File: config.mk
export PLATFORM = asap7
export DESIGN_NAME = uvmt_cv32e40s_obi_latency_monitor
export DESIGN_NICKNAME = d
export VERILOG_FILES = /design/src/rtl/uvmt_cv32e40s_obi_lat_pkg.sv /design/src/rtl/uvmt_cv32e40s_obi_lat_channel.sv /design/src/rtl/uvmt_cv32e40s_obi_latency_monitor.sv
export SDC_FILE = /design/constraint.sdc
export NUM_CORES = 1
export LEC_CHECK = 0
export ABC_AREA = 1
export BUFFER_PORTS_ARGS = -buffer_cell BUFx2_ASAP7_75t_R
export CAP_MARGIN = 30
export CORE_ASPECT_RATIO = 0.8
export CORE_UTILIZATION = 45
export CORNER = BC
export CTS_CLUSTER_SIZE = 10
export DETAILED_ROUTE_END_ITERATION = 8
export GPL_ROUTABILITY_DRIVEN = 0
export PLACE_DENSITY = 0.66
export SYNTH_ARGS = -nofsm -noshare
export SYNTH_HDL_FRONTEND = slang
export SYNTH_SLANG_ARGS = --single-unit
File: constraint.sdc
# times in ps, capacitances in fF
create_clock -name clk_i -period 250 [get_ports clk_i]
set_input_delay 37.5 -clock clk_i [delete_from_list [all_inputs] [get_ports clk_i]]
set_output_delay 37.5 -clock clk_i [all_outputs]
set_load 0.5 [all_outputs]
File: src/rtl/uvmt_cv32e40s_obi_lat_pkg.sv
// uvmt_cv32e40s_obi_lat_pkg: shared types, channel indices and width helper for the OBI latency monitor.
package uvmt_cv32e40s_obi_lat_pkg;

    localparam int CH_INSTR = 0;
    localparam int CH_DATA  = 1;

    typedef struct packed {
        logic latency;
        logic overflow;
        logic underflow;
    } obi_lat_err_t;

    function automatic int lat_width(input int n);
        return $clog2(n + 1);
    endfunction

endpackage

File: src/rtl/uvmt_cv32e40s_obi_lat_channel.sv
// uvmt_cv32e40s_obi_lat_channel: one OBI channel's in-order age queue, phase counters and sticky error flags.
module uvmt_cv32e40s_obi_lat_channel
    import uvmt_cv32e40s_obi_lat_pkg::*;
#(
    parameter int MAX_OUTSTANDING = 2,
    parameter int MAX_STALLS      = 8,
    parameter int CNT_W           = 32
) (
    input  logic                                  clk_i,
    input  logic                                  rst_i,
    input  logic                                  clr_i,
    input  logic                                  req_i,
    input  logic                                  gnt_i,
    input  logic                                  rvalid_i,
    output logic [CNT_W-1:0]                      aph_cnt_o,
    output logic [CNT_W-1:0]                      rph_cnt_o,
    output logic [lat_width(MAX_OUTSTANDING)-1:0] outstanding_o,
    output logic [lat_width(MAX_STALLS+1)-1:0]    head_age_o,
    output logic [lat_width(MAX_STALLS+1)-1:0]    max_stall_o,
    output obi_lat_err_t                          err_o
);

    localparam int OCC_W = lat_width(MAX_OUTSTANDING);
    localparam int AGE_W = lat_width(MAX_STALLS + 1);
    localparam logic [AGE_W-1:0] AGE_SAT = AGE_W'(MAX_STALLS + 1);
    localparam logic [AGE_W-1:0] AGE_LIM = AGE_W'(MAX_STALLS);

    logic [AGE_W-1:0] ages   [MAX_OUTSTANDING];
    logic [AGE_W-1:0] ages_n [MAX_OUTSTANDING];
    logic [AGE_W-1:0] ext    [MAX_OUTSTANDING+1];
    logic             acc, pop, push, empty, full;
    logic [OCC_W-1:0] keep;
    obi_lat_err_t     set;

    function automatic logic [AGE_W-1:0] sat_inc(input logic [AGE_W-1:0] a);
        return (a == AGE_SAT) ? a : a + 1'b1;
    endfunction

    // Slots at or beyond the post-pop occupancy are held at zero, so a push needs no explicit write.
    always_comb begin
        acc           = req_i && gnt_i;
        empty         = outstanding_o == '0;
        full          = outstanding_o == OCC_W'(MAX_OUTSTANDING);
        pop           = rvalid_i && !empty;
        push          = acc && (!full || pop);
        keep          = outstanding_o - OCC_W'(pop);
        set.latency   = !empty && !rvalid_i && ages[0] == AGE_LIM;
        set.overflow  = acc && full && !pop;
        set.underflow = rvalid_i && empty;
        for (int i = 0; i < MAX_OUTSTANDING; i++) ext[i] = ages[i];
        ext[MAX_OUTSTANDING] = '0;
        for (int i = 0; i < MAX_OUTSTANDING; i++) begin
            ages_n[i] = '0;
            if (OCC_W'(i) < keep) ages_n[i] = sat_inc(pop ? ext[i+1] : ext[i]);
        end
    end

    always_ff @(posedge clk_i) begin
        if (rst_i) begin
            aph_cnt_o     <= '0;
            rph_cnt_o     <= '0;
            outstanding_o <= '0;
            ages          <= '{default: '0};
            max_stall_o   <= '0;
            err_o         <= '0;
        end else begin
            aph_cnt_o     <= aph_cnt_o + CNT_W'(acc);
            rph_cnt_o     <= rph_cnt_o + CNT_W'(rvalid_i);
            outstanding_o <= keep + OCC_W'(push);
            ages          <= ages_n;
            max_stall_o   <= clr_i ? (pop ? ages[0] : '0)
                                   : ((pop && ages[0] > max_stall_o) ? ages[0] : max_stall_o);
            err_o         <= (clr_i ? '0 : err_o) | set;
        end
    end

    assign head_age_o = ages[0];

endmodule

File: src/rtl/uvmt_cv32e40s_obi_latency_monitor.sv
// uvmt_cv32e40s_obi_latency_monitor: multi-channel OBI response-latency monitor with sticky error flags.
// Define UVMT_OBI_LAT_ASSERT_EN to add per-channel error assertions and head-age covers.
module uvmt_cv32e40s_obi_latency_monitor
    import uvmt_cv32e40s_obi_lat_pkg::*;
#(
    parameter int NUM_CH          = 2,
    parameter int MAX_OUTSTANDING = 2,
    parameter int MAX_STALLS      = 8,
    parameter int CNT_W           = 32
) (
    input  logic                                              clk_i,
    input  logic                                              rst_i,
    input  logic                                              clr_i,
    input  logic [NUM_CH-1:0]                                 req_i,
    input  logic [NUM_CH-1:0]                                 gnt_i,
    input  logic [NUM_CH-1:0]                                 rvalid_i,
    output logic [NUM_CH-1:0][CNT_W-1:0]                      aph_cnt_o,
    output logic [NUM_CH-1:0][CNT_W-1:0]                      rph_cnt_o,
    output logic [NUM_CH-1:0][lat_width(MAX_OUTSTANDING)-1:0] outstanding_o,
    output logic [NUM_CH-1:0][lat_width(MAX_STALLS+1)-1:0]    head_age_o,
    output logic [NUM_CH-1:0][lat_width(MAX_STALLS+1)-1:0]    max_stall_o,
    output logic [NUM_CH-1:0]                                 err_latency_o,
    output logic [NUM_CH-1:0]                                 err_overflow_o,
    output logic [NUM_CH-1:0]                                 err_underflow_o
);

    for (genvar g = 0; g < NUM_CH; g++) begin : g_ch
        obi_lat_err_t err;

        uvmt_cv32e40s_obi_lat_channel #(
            .MAX_OUTSTANDING(MAX_OUTSTANDING),
            .MAX_STALLS     (MAX_STALLS),
            .CNT_W          (CNT_W)
        ) u_ch (
            .clk_i        (clk_i),
            .rst_i        (rst_i),
            .clr_i        (clr_i),
            .req_i        (req_i[g]),
            .gnt_i        (gnt_i[g]),
            .rvalid_i     (rvalid_i[g]),
            .aph_cnt_o    (aph_cnt_o[g]),
            .rph_cnt_o    (rph_cnt_o[g]),
            .outstanding_o(outstanding_o[g]),
            .head_age_o   (head_age_o[g]),
            .max_stall_o  (max_stall_o[g]),
            .err_o        (err)
        );

        assign err_latency_o[g]   = err.latency;
        assign err_overflow_o[g]  = err.overflow;
        assign err_underflow_o[g] = err.underflow;

`ifdef UVMT_OBI_LAT_ASSERT_EN
        a_latency: assert property (@(posedge clk_i) disable iff (rst_i) !$rose(err_latency_o[g]))
            else $error("obi channel %0d: response latency bound exceeded", g);
        a_overflow: assert property (@(posedge clk_i) disable iff (rst_i) !$rose(err_overflow_o[g]))
            else $error("obi channel %0d: outstanding queue overflow", g);
        a_underflow: assert property (@(posedge clk_i) disable iff (rst_i) !$rose(err_underflow_o[g]))
            else $error("obi channel %0d: orphan response", g);
        c_head_age_lim: cover property (@(posedge clk_i) disable iff (rst_i)
            head_age_o[g] == lat_width(MAX_STALLS+1)'(MAX_STALLS));
`endif
    end

endmodule

==> impl_metrics.ini, run 1 <==
[status]
status = complete, no violations

[worst_setup_path]
crit_required_ps = 213
r2r_slack_ps = 55
path_max_fanout = 6
critPathTopFamily = buffers and inverters
ff2ff_path_depth = 9
cp_slowest_stage_delay_ps = 45
r2r_end = g_ch[0].u_ch.head_age_o[3]
critPathCaptureType = output port
cp.arrival_ps = 160
cp_num_cells = 2
cp_slowest_cell = DFFHQNx1
rr_startpoint = g_ch[0].u_ch.outstanding_o[1]
crit_type = reg2out
crit_buf_inv = 2
cp_cell_sequence = INVx1, BUFx2
startpoint_type = flop

[yosys]
synthArstFlopShare = 0
synth_cell_types = 33
synth_area_leaders = DFFHQNx1 (30%), NOR2x1 (16%), NAND2x1 (11%), INVx1 (6.4%), NAND3x1 (5.5%)
synth_area_um2 = 155
syn_nets = 1355
ys_warn_count = 1
ys_ff_latch = 162
seq_area_frac_synth = 0.304
ys.flop_type = DFFHQNx1
synth_cells = 1346
synth_top_cell_area_share = 0.304
synth_area_per_cell_um2 = 0.115
synth_top_cell_by_area = DFFHQNx1

[floorplanning]
die_area_um2 = 424
fp.dieH_um = 18.6
row_count = 61
boundaryPins = 163
start_util = 0.454
die_w_um = 22.8
core-area_um2 = 342

[grt]
grt-ovfl-total = 0
grt_pass1_vias = 10200
grt_start_max_net_pins = 43
grt_pass1_wl_mm = 4.98
grt.total_usage = 0.0918

[drt]
first_iter_violations = 94
wl_mm = 3.16
via_per_inst = 6.61
top_layer = M5
routed-via-count = 10800
wl_m2_mm = 1.38
wl_m4_um = 261
dr.pass1.iters = 3
wl_per_cell_um = 1.93
post-route-drc-count = 0
route.m3.wl_mm = 1.43
antenna_left = 0

[cells_and_area]
area_growth_pct = 12.6
layout.nets = 1511
finish.utilization = 0.512
mostFrequentLayoutCells = NOR2x1 (281), INVx1 (227), NAND2x1 (201)
drive_gt1_frac = 0.238
final_common_cell = NOR2x1
antennaDiodeCount = 0
fillers = 1803
fin_area_um2 = 175

[place]
dp_hpwl_mm = 2.55
dpl_cell_area_um2 = 168
io_buffers = 162

[clock_tree]
cts_root_buf = BUFx4
numCtsBuffers = 17
insertion_delay_ps = 65
cts.reportedPaths.clkPinSlew_ps = 14
cts_setup_buffers = 0
clkSinkCount = 162
htree_num_levels = 4
tritoncts = done
cts.repair.resized = 0
clockBufferDepth = 2

[timing]
fin_crit_ps = 197
slew_viol_final = 0
relSlewSlack = 0.589
holdWs_ps = 4.05
setup-violations-final = 0
final-hold-violation-count = 0
max_freq_mhz = 5070
skew_ps = 4.93
tns_ps = 0
tightest_slew_ps = 132
rsz0062_at_grt = false
finalCritPeriodShare = 0.788

[power_and_ir_drop]
p_per_area_nw_per_um2 = 12500
p_leak_nw = 104
peakVddDrop_uv = 6630

[min_path]
hold_path_class = in2reg
hold_start = clr_i
hold_depth = 3
holdPathEnd = g_ch[1].u_ch.err_o[2]

[flow_run]
drv_cap = 0
[worst register-to-register path: stages (launching register included)]
cell      delay [ps]
DFFHQNx1          53
NAND2x2           17
NAND2x1           14
BUFx3             23
NAND2x1           10
NAND2x1           18
INVx1             16
NAND2x1           12
OAI21x1            9
AOI21x1           10
[sequential cells by signal (all words and copies together), names as in the netlist]
name	cells
g_ch.u_ch.rph_cnt_o	64
g_ch.u_ch.max_stall_o	8
g_ch.u_ch.aph_cnt_o	64
g_ch.u_ch.outstanding_o	4
g_ch.u_ch.ages	8
g_ch.u_ch.head_age_o	8
g_ch.u_ch.err_o	6
[cell type report]
cell class | instances | area, um^2 | area share
multi-input combinational | 912 | 94.5 | 0.541
clock inverter | 8 | 0.671 | 0.00384
tap | 122 | 3.56 | 0.0204
inverter | 237 | 10.7 | 0.0610
clock buffer | 24 | 5.34 | 0.0305
sequential | 162 | 47.2 | 0.270
timing repair buffer | 172 | 12.8 | 0.0733
[stage by stage]
stage / instances / setup slack [ps] / power [W]
floorplan: 1346 / 66.4 / 0.00115
global placement: 1601 / 47.7 / 0.00117
detailed placement: 1601 / 45.7 / 0.00118
CTS: 1637 / 49.0 / 0.00220
global route: 1637 / 42.9 / 0.00224
finish: 1637 / 52.9 / 0.00218
[Yosys cell counts, types with 2 or more instances]
cell / count
AND5x1: 2
NAND3x2: 4
AND2x2: 42
AO32x1: 4
INVx1: 228
BUFx6f: 3
AND3x1: 43
AOI211x1: 2
XOR2x2: 26
AOI22x1: 2
AND4x1: 3
DFFHQNx1: 162
OA21x2: 43
AO21x1: 17
NOR2x2: 15
NAND3x1: 53
NOR3x1: 7
INVx4: 3
INVx2: 4
OAI21x1: 68
BUFx3: 4
BUFx2: 28
NAND2x2: 14
AOI21x1: 69
XNOR2x2: 2
OR3x1: 6
NAND2x1: 201
NOR2x1: 281
OAI22x1: 6
[how the worst max path moves through the flow]
stage | startpoint | slack [ps] | end
finish | g_ch[0].u_ch.head_age_o[1] | 53 | head_age_o[1]
global route | g_ch[0].u_ch.head_age_o[1] | 43 | head_age_o[1]
CTS | g_ch[0].u_ch.head_age_o[1] | 49 | head_age_o[1]
detailed placement | rvalid_i[0] | 46 | g_ch[0].u_ch.rph_cnt_o[13]
global placement | rvalid_i[0] | 48 | g_ch[0].u_ch.rph_cnt_o[13]
floorplan | g_ch[0].u_ch.outstanding_o[1] | 66 | g_ch[0].u_ch.head_age_o[2]
[power by group]
| group | switching [W] | internal [W] | total (W) | leakage, nW |
|---|---|---|---|---|
| registers | 0.0000108 | 0.000989 | 0.00100 | 26.7 |
| logic | 0.0000911 | 0.0000525 | 0.000144 | 72.0 |
| clock network | 0.000417 | 0.000624 | 0.00104 | 5.65 |
| total | 0.000519 | 0.00167 | 0.00218 | 104 |
[repair_timing]
| item | in CTS | in global routing |
|---|---|---|
| hold buffers | 4 | 0 |
| endpoints found under the setup margin | 0 | 0 |
| endpoints found under the hold margin | 2 | 0 |
[per-layer routing]
layer  vias to the layer above  track usage
M7                           -            0
M6                           0            0
M5                           0       0.0203
M4                         128       0.0291
M3                         451        0.173
M2                        5797        0.228
M1                        4442            -
[kinds of logic (layout without fill, tap and decap cells)]
| kind of cell | after synthesis | count (layout) | share of synthesized area |
|---|---|---|---|
| XOR/XNOR | 28 | 28 | 0.0289 |
| AND/OR/NAND/NOR | 672 | 672 | 0.425 |
| buffers and inverters | 272 | 441 | 0.0868 |
| flip-flops | 162 | 162 | 0.304 |
| AO/OA/AOI/OAI | 212 | 212 | 0.155 |
(Power assumes the default switching activity.)
==> inputs of run 2 (changes only) <==
==> constraint.sdc (replaced) <==
# times in ps, capacitances in fF
create_clock -name clk_i -period 190 [get_ports clk_i]
set_input_delay 28.5 -clock clk_i [delete_from_list [all_inputs] [get_ports clk_i]]
set_output_delay 28.5 -clock clk_i [all_outputs]
set_load 0.5 [all_outputs]
==> impl_metrics.ini, run 2 (synthesized netlist as in run 1, its figures left out) <==
[grt]
grt_pass1_wl_mm = 5.08
grt_pass1_vias = 10500
grt_start_max_net_pins = 79
grt-ovfl-total = 0
grt.total_usage = 0.0930

[cells_and_area]
mostFrequentLayoutCells = NOR2x1 (281), INVx1 (224), NAND2x1 (200)
final_common_cell = NOR2x1
top_regs = g_ch.u_ch.aph_cnt_o (64), g_ch.u_ch.rph_cnt_o (64)
finish.utilization = 0.531
layout.nets = 1580
antennaDiodeCount = 0
area_growth_pct = 16.9
drive_gt1_frac = 0.277

[timing]
skew_ps = 4.30
slew_viol_final = 0
tns_ps = 0
rsz0062_at_grt = false
fin_crit_ps = 183
setup_ws_ps = 7.36
setup-violations-final = 0
max_freq_mhz = 5480
tightest_slew_ps = 100
relSlewSlack = 0.686
finalCritPeriodShare = 0.961
final-hold-violation-count = 0

[place]
io_buffers = 162
dp_hpwl_mm = 2.59
pre_cts_ws_ps = 4.25

[min_path]
hold_path_class = in2reg

[worst_setup_path]
cp_slowest_stage_delay_ps = 49
cp_slowest_cell = DFFHQNx1
crit_required_ps = 241
critPathCaptureType = flop
path_max_fanout = 4
crit_type = reg2reg
path_common_cell = NOR2x1
cp.arrival_ps = 234
startpoint_type = flop
cp_cell_sequence = NOR2x1, NAND2x1, NOR2x1, NAND2x2, NOR2x1, XOR2x2, NOR2x1

[floorplanning]
start_util = 0.454
core-area_um2 = 342
die_w_um = 22.8
boundaryPins = 163
row_count = 61
die_area_um2 = 424
fp.dieH_um = 18.6

[drt]
routed-via-count = 11100
first_iter_violations = 184
antenna_left = 0
wl_m2_mm = 1.43
dr.pass1.iters = 4
wl_per_cell_um = 1.88
wl_mm = 3.21
via_per_inst = 6.52
post-route-drc-count = 0
route.m3.wl_mm = 1.42
wl_m4_um = 257

[power_and_ir_drop]
total_power_w = 0.00280
seqPwrFrac = 0.470
p_per_area_nw_per_um2 = 15400
switching_share = 0.255
combPwrFrac = 0.077
switching_power_w = 0.000714
clkPwrFrac = 0.453
peakVddDrop_uv = 7740
p_leak_nw = 113
power.internal_w = 0.00208

[clock_tree]
clockBufferDepth = 2
insertion_delay_ps = 65
tritoncts = done
htree_num_levels = 4
cts_root_buf = BUFx4
clkSinkCount = 162
cts.reportedPaths.clkPinSlew_ps = 13
numCtsBuffers = 17

[status]
status = complete, no violations

[flow_run]
drv_cap = 0
## run 2: cell count changes in the layout (fill, tap and decap cells not counted), sizes merged
cell     change
CKINVDC      +3
BUF         +66
## run 2: worst paths after layout
path	start	to	slack, ps	cells after the start
setup reg to reg	g_ch[1].u_ch.rph_cnt_o[3]	g_ch[1].u_ch.rph_cnt_o[27]	7	7
hold / removal	clr_i	g_ch[1].u_ch.err_o[2]	5	4
hold reg to reg	g_ch[1].u_ch.rph_cnt_o[4]	g_ch[1].u_ch.rph_cnt_o[4]	44	1
setup / recovery	g_ch[1].u_ch.rph_cnt_o[3]	g_ch[1].u_ch.rph_cnt_o[27]	7	7
## run 2: worst max-delay path, delay by kind of cell (launching register included)
family / cells / cell delay [ps]
DFF: 1 / 49
xor gates and xnor gates: 1 / 21
and+or+nand+nor: 6 / 99
## run 2: repair_timing
item | 4_1_cts | 5_1_grt
endpoints found under the setup margin | 3 | 18
hold buffers | 14 | 0
pin swaps | 0 | 1
gates resized for setup | 1 | 8
endpoints found under the hold margin | 21 | 0
setup buffers | 2 | 6
## run 2: power by group through the flow
| stage | Combinational, W | Sequential (W) | Clock, W |
|---|---|---|---|
| detailed placement | 0.000208 | 0.00136 | 0 |
| global placement | 0.000206 | 0.00136 | 0 |
| global route | 0.000227 | 0.00131 | 0.00132 |
| CTS | 0.000216 | 0.00131 | 0.00128 |
| floorplan | 0.000159 | 0.00136 | 0 |
| finish | 0.000216 | 0.00131 | 0.00127 |
## run 2: per-layer routing
metal  part of all wire  global-route usage  up-vias
M2                 0.44               0.234     5977
M7                    0                   0        -
M1                    -                   -     4580
M4                0.080              0.0289      123
M6                    0                   0        0
M3                 0.44               0.170      450
M5                0.032              0.0244        0
## run 2: stage by stage
step                hold WS, ps  instance area, um^2  cells
floorplan                  40.7                  155   1346
global placement           42.9                  173   1652
detailed placement         43.5                  173   1652
CTS                        1.42                  181   1700
global route               1.36                  181   1706
finish                     5.11                  181   1706
## run 2: layout make-up
class / instances / area [um^2]
Sequential cell: 162 / 47.3
Timing Repair Buffer: 241 / 19.2
Clock inverter: 11 / 1.69
Multi-Input combinational cell: 912 / 94.6
Fill cell: 1812 / 160
Clock buffer: 21 / 4.39
Tap cell: 122 / 3.56
Inverter: 237 / 10.7
==> inputs of run 3 (changes only) <==
--- a/config.mk
+++ b/config.mk
@@ -5,7 +5,6 @@
 export SDC_FILE = /design/constraint.sdc
 export NUM_CORES = 1
 export LEC_CHECK = 0
-export ABC_AREA = 1
 export BUFFER_PORTS_ARGS = -buffer_cell BUFx2_ASAP7_75t_R
 export CAP_MARGIN = 30
 export CORE_ASPECT_RATIO = 0.8
@@ -14,7 +13,7 @@
 export CTS_CLUSTER_SIZE = 10
 export DETAILED_ROUTE_END_ITERATION = 8
 export GPL_ROUTABILITY_DRIVEN = 0
-export PLACE_DENSITY = 0.66
+export PLACE_DENSITY = 0.68
 export SYNTH_ARGS = -nofsm -noshare
 export SYNTH_HDL_FRONTEND = slang
 export SYNTH_SLANG_ARGS = --single-unit
==> constraint.sdc (replaced) <==
# times in ps, capacitances in fF
create_clock -name clk_i -period 230 [get_ports clk_i]
set_input_delay 34.5 -clock clk_i [delete_from_list [all_inputs] [get_ports clk_i]]
set_output_delay 34.5 -clock clk_i [all_outputs]
set_load 0.5 [all_outputs]
==> impl_metrics.ini, run 3 <==
[status]
status = finished, violations left
violations = setup timing

[floorplanning]
core-area_um2 = 260
die_area_um2 = 335
boundaryPins = 163
start_util = 0.460
fp.dieH_um = 16.6
die_w_um = 20.2
row_count = 53

[drt]
routed-via-count = 9121
first_iter_violations = 169
post-route-drc-count = 0
wl_per_cell_um = 1.87
antenna_left = 0
via_per_inst = 6.87
dr.pass1.iters = 3
wl_mm = 2.48

[flow_run]
drv_cap = 0

[cells_and_area]
fillers = 1389
finish.utilization = 0.569
stdcell_count = 1327
top_regs = g_ch.u_ch.aph_cnt_o (64), g_ch.u_ch.rph_cnt_o (64)
drive_gt1_frac = 0.430
mostFrequentLayoutCells = INVx1 (167), BUFx2 (166), DFFHQNx1 (160)
antennaDiodeCount = 0
layout.nets = 1218
fin_area_um2 = 148
area_growth_pct = 23.6
final_common_cell = INVx1

[worst_setup_path]
critPathCaptureType = flop
cp_slowest_cell = OR4x1
critPathTopFamily = simple AND/OR/NAND/NOR gates
crit_type = reg2reg
crit_required_ps = 288
cp_cell_sequence = OR2x2, OR5x1, BUFx6f, OR5x1, OR4x1, OR3x1, AND3x2
r2r_slack_ps = -1
path_common_cell = OR5x1
cp.arrival_ps = 289
startpoint_type = flop
crit_buf_inv = 1
path_max_fanout = 7
cp_slowest_stage_delay_ps = 40

[power_and_ir_drop]
p_per_area_nw_per_um2 = 16400
peakVddDrop_uv = 7620
p_leak_nw = 108
total_power_w = 0.00242

[yosys]
synthArstFlopShare = 0
ys_warn_count = 1
synth_compound_gate_area_share = 0.0965
synth_xor_xnor_area_share = 0.106
synth_top_cell_area_share = 0.395
synth_comb_area_leader = simple AND/OR/NAND/NOR gates
ys.flop_type = DFFHQNx1
synth_cell_types = 29
synth_area_per_cell_um2 = 0.124
yosys.area_share.adder = 0
synth_area_um2 = 119
synth_cells = 960
seq_area_frac_synth = 0.395
synth_area_leaders = DFFHQNx1 (40%), XNOR2x2 (10%), INVx1 (6.1%), AND2x2 (6.0%), OR3x1 (5.6%)
syn_nets = 969
synth.most_common_cell = INVx1
ys_ff_latch = 162
synth_top_cell_by_area = DFFHQNx1
synth-simple-area-share = 0.309
synth_commonest_cells = INVx1 (168), DFFHQNx1 (162), AND2x2 (82)

[place]
io_buffers = 162
post-place-cells = 1291
dp_hpwl_mm = 1.90
dpl_cell_area_um2 = 141

[timing]
finalCritPeriodShare = 1.00
rsz0062_at_grt = true
max_freq_mhz = 4330
setup-violations-final = 1
final-hold-violation-count = 0
fin_crit_ps = 231
tightest_slew_ps = 84.9
relSlewSlack = 0.735
tns_ps = -0.989
slew_viol_final = 0
setup_ws_ps = -0.989
skew_ps = 4.57

[clock_tree]
insertion_delay_ps = 63
clockBufferDepth = 2
clkSinkCount = 162
htree_num_levels = 4
tritoncts = done
cts.reportedPaths.clkPinSlew_ps = 13
numCtsBuffers = 17
cts_root_buf = BUFx4

[grt]
grt_start_max_net_pins = 26
grt_pass1_vias = 8347
grt_pass1_wl_mm = 3.97
grt.total_usage = 0.0898
grt-ovfl-total = 0

[min_path]
hold_path_class = in2reg
-- run 3: path summary, 6_finish.rpt --
kind,start,end,cells past startpoint
setup / recovery,g_ch[1].u_ch.rph_cnt_o[3],g_ch[1].u_ch.rph_cnt_o[30],7
hold / removal,gnt_i[1],g_ch[1].u_ch.err_o[1],4
setup reg to reg,g_ch[1].u_ch.rph_cnt_o[3],g_ch[1].u_ch.rph_cnt_o[30],7
hold reg to reg,g_ch[0].u_ch.aph_cnt_o[17],g_ch[0].u_ch.aph_cnt_o[17],1
-- run 3: cell type report --
class	count	area, um^2	share of cell area
clock buffers	29	6.43	0.0435
clock inverters	2	0.146	0.000987
inverters	170	7.51	0.0509
multi-input cells	580	61.2	0.414
flip-flops and latches	162	47.3	0.320
well taps	106	3.09	0.0209
repair buffers	278	22.0	0.149
-- run 3: layer usage --
layer,vias to the layer above,global-route usage,share of wire,wire length (um)
M1,3668,-,-,-
M2,4847,0.226,0.43,1070
M3,501,0.162,0.44,1100
M4,105,0.0308,0.093,230
M5,0,0.0228,0.029,71
M6,0,0,0,0
M7,-,0,0,0
-- run 3: cells by family after synthesis --
family | count (synthesis)
XOR/XNOR | 79
buffers and inverters | 218
AO/OA/AOI/OAI | 101
AND/OR/NAND/NOR | 400
flip-flops | 162
-- run 3: worst reg2reg max path: cells and delay by family, from the launching register on --
kind	cells	stage delay (ps)
DFF	1	38
and+or+nand+nor	6	171
buffers and inverters	1	16
-- run 3: repair_timing --
action	4_1_cts	5_1_grt
hold buffers	2	0
pin swaps	2	7
endpoints found under the setup margin	1	8
hold endpoints to repair	2	0
gates resized for setup	0	1
setup buffers	0	3
-- run 3: per-stage QoR --
step                setup slack, ps  hold WS, ps
floorplan                     -9.97         35.9
detailed placement            -6.89         43.5
finish                       -0.989         5.50
CTS                           0.794         3.05
global route                  -4.79         2.42
global placement              -5.13         44.1
-- run 3: power by group --
part	internal [W]	switching, W
clock network	0.000793	0.000415
logic	0.0000573	0.0000683
registers	0.00108	0.00000833
total	0.00193	0.000491
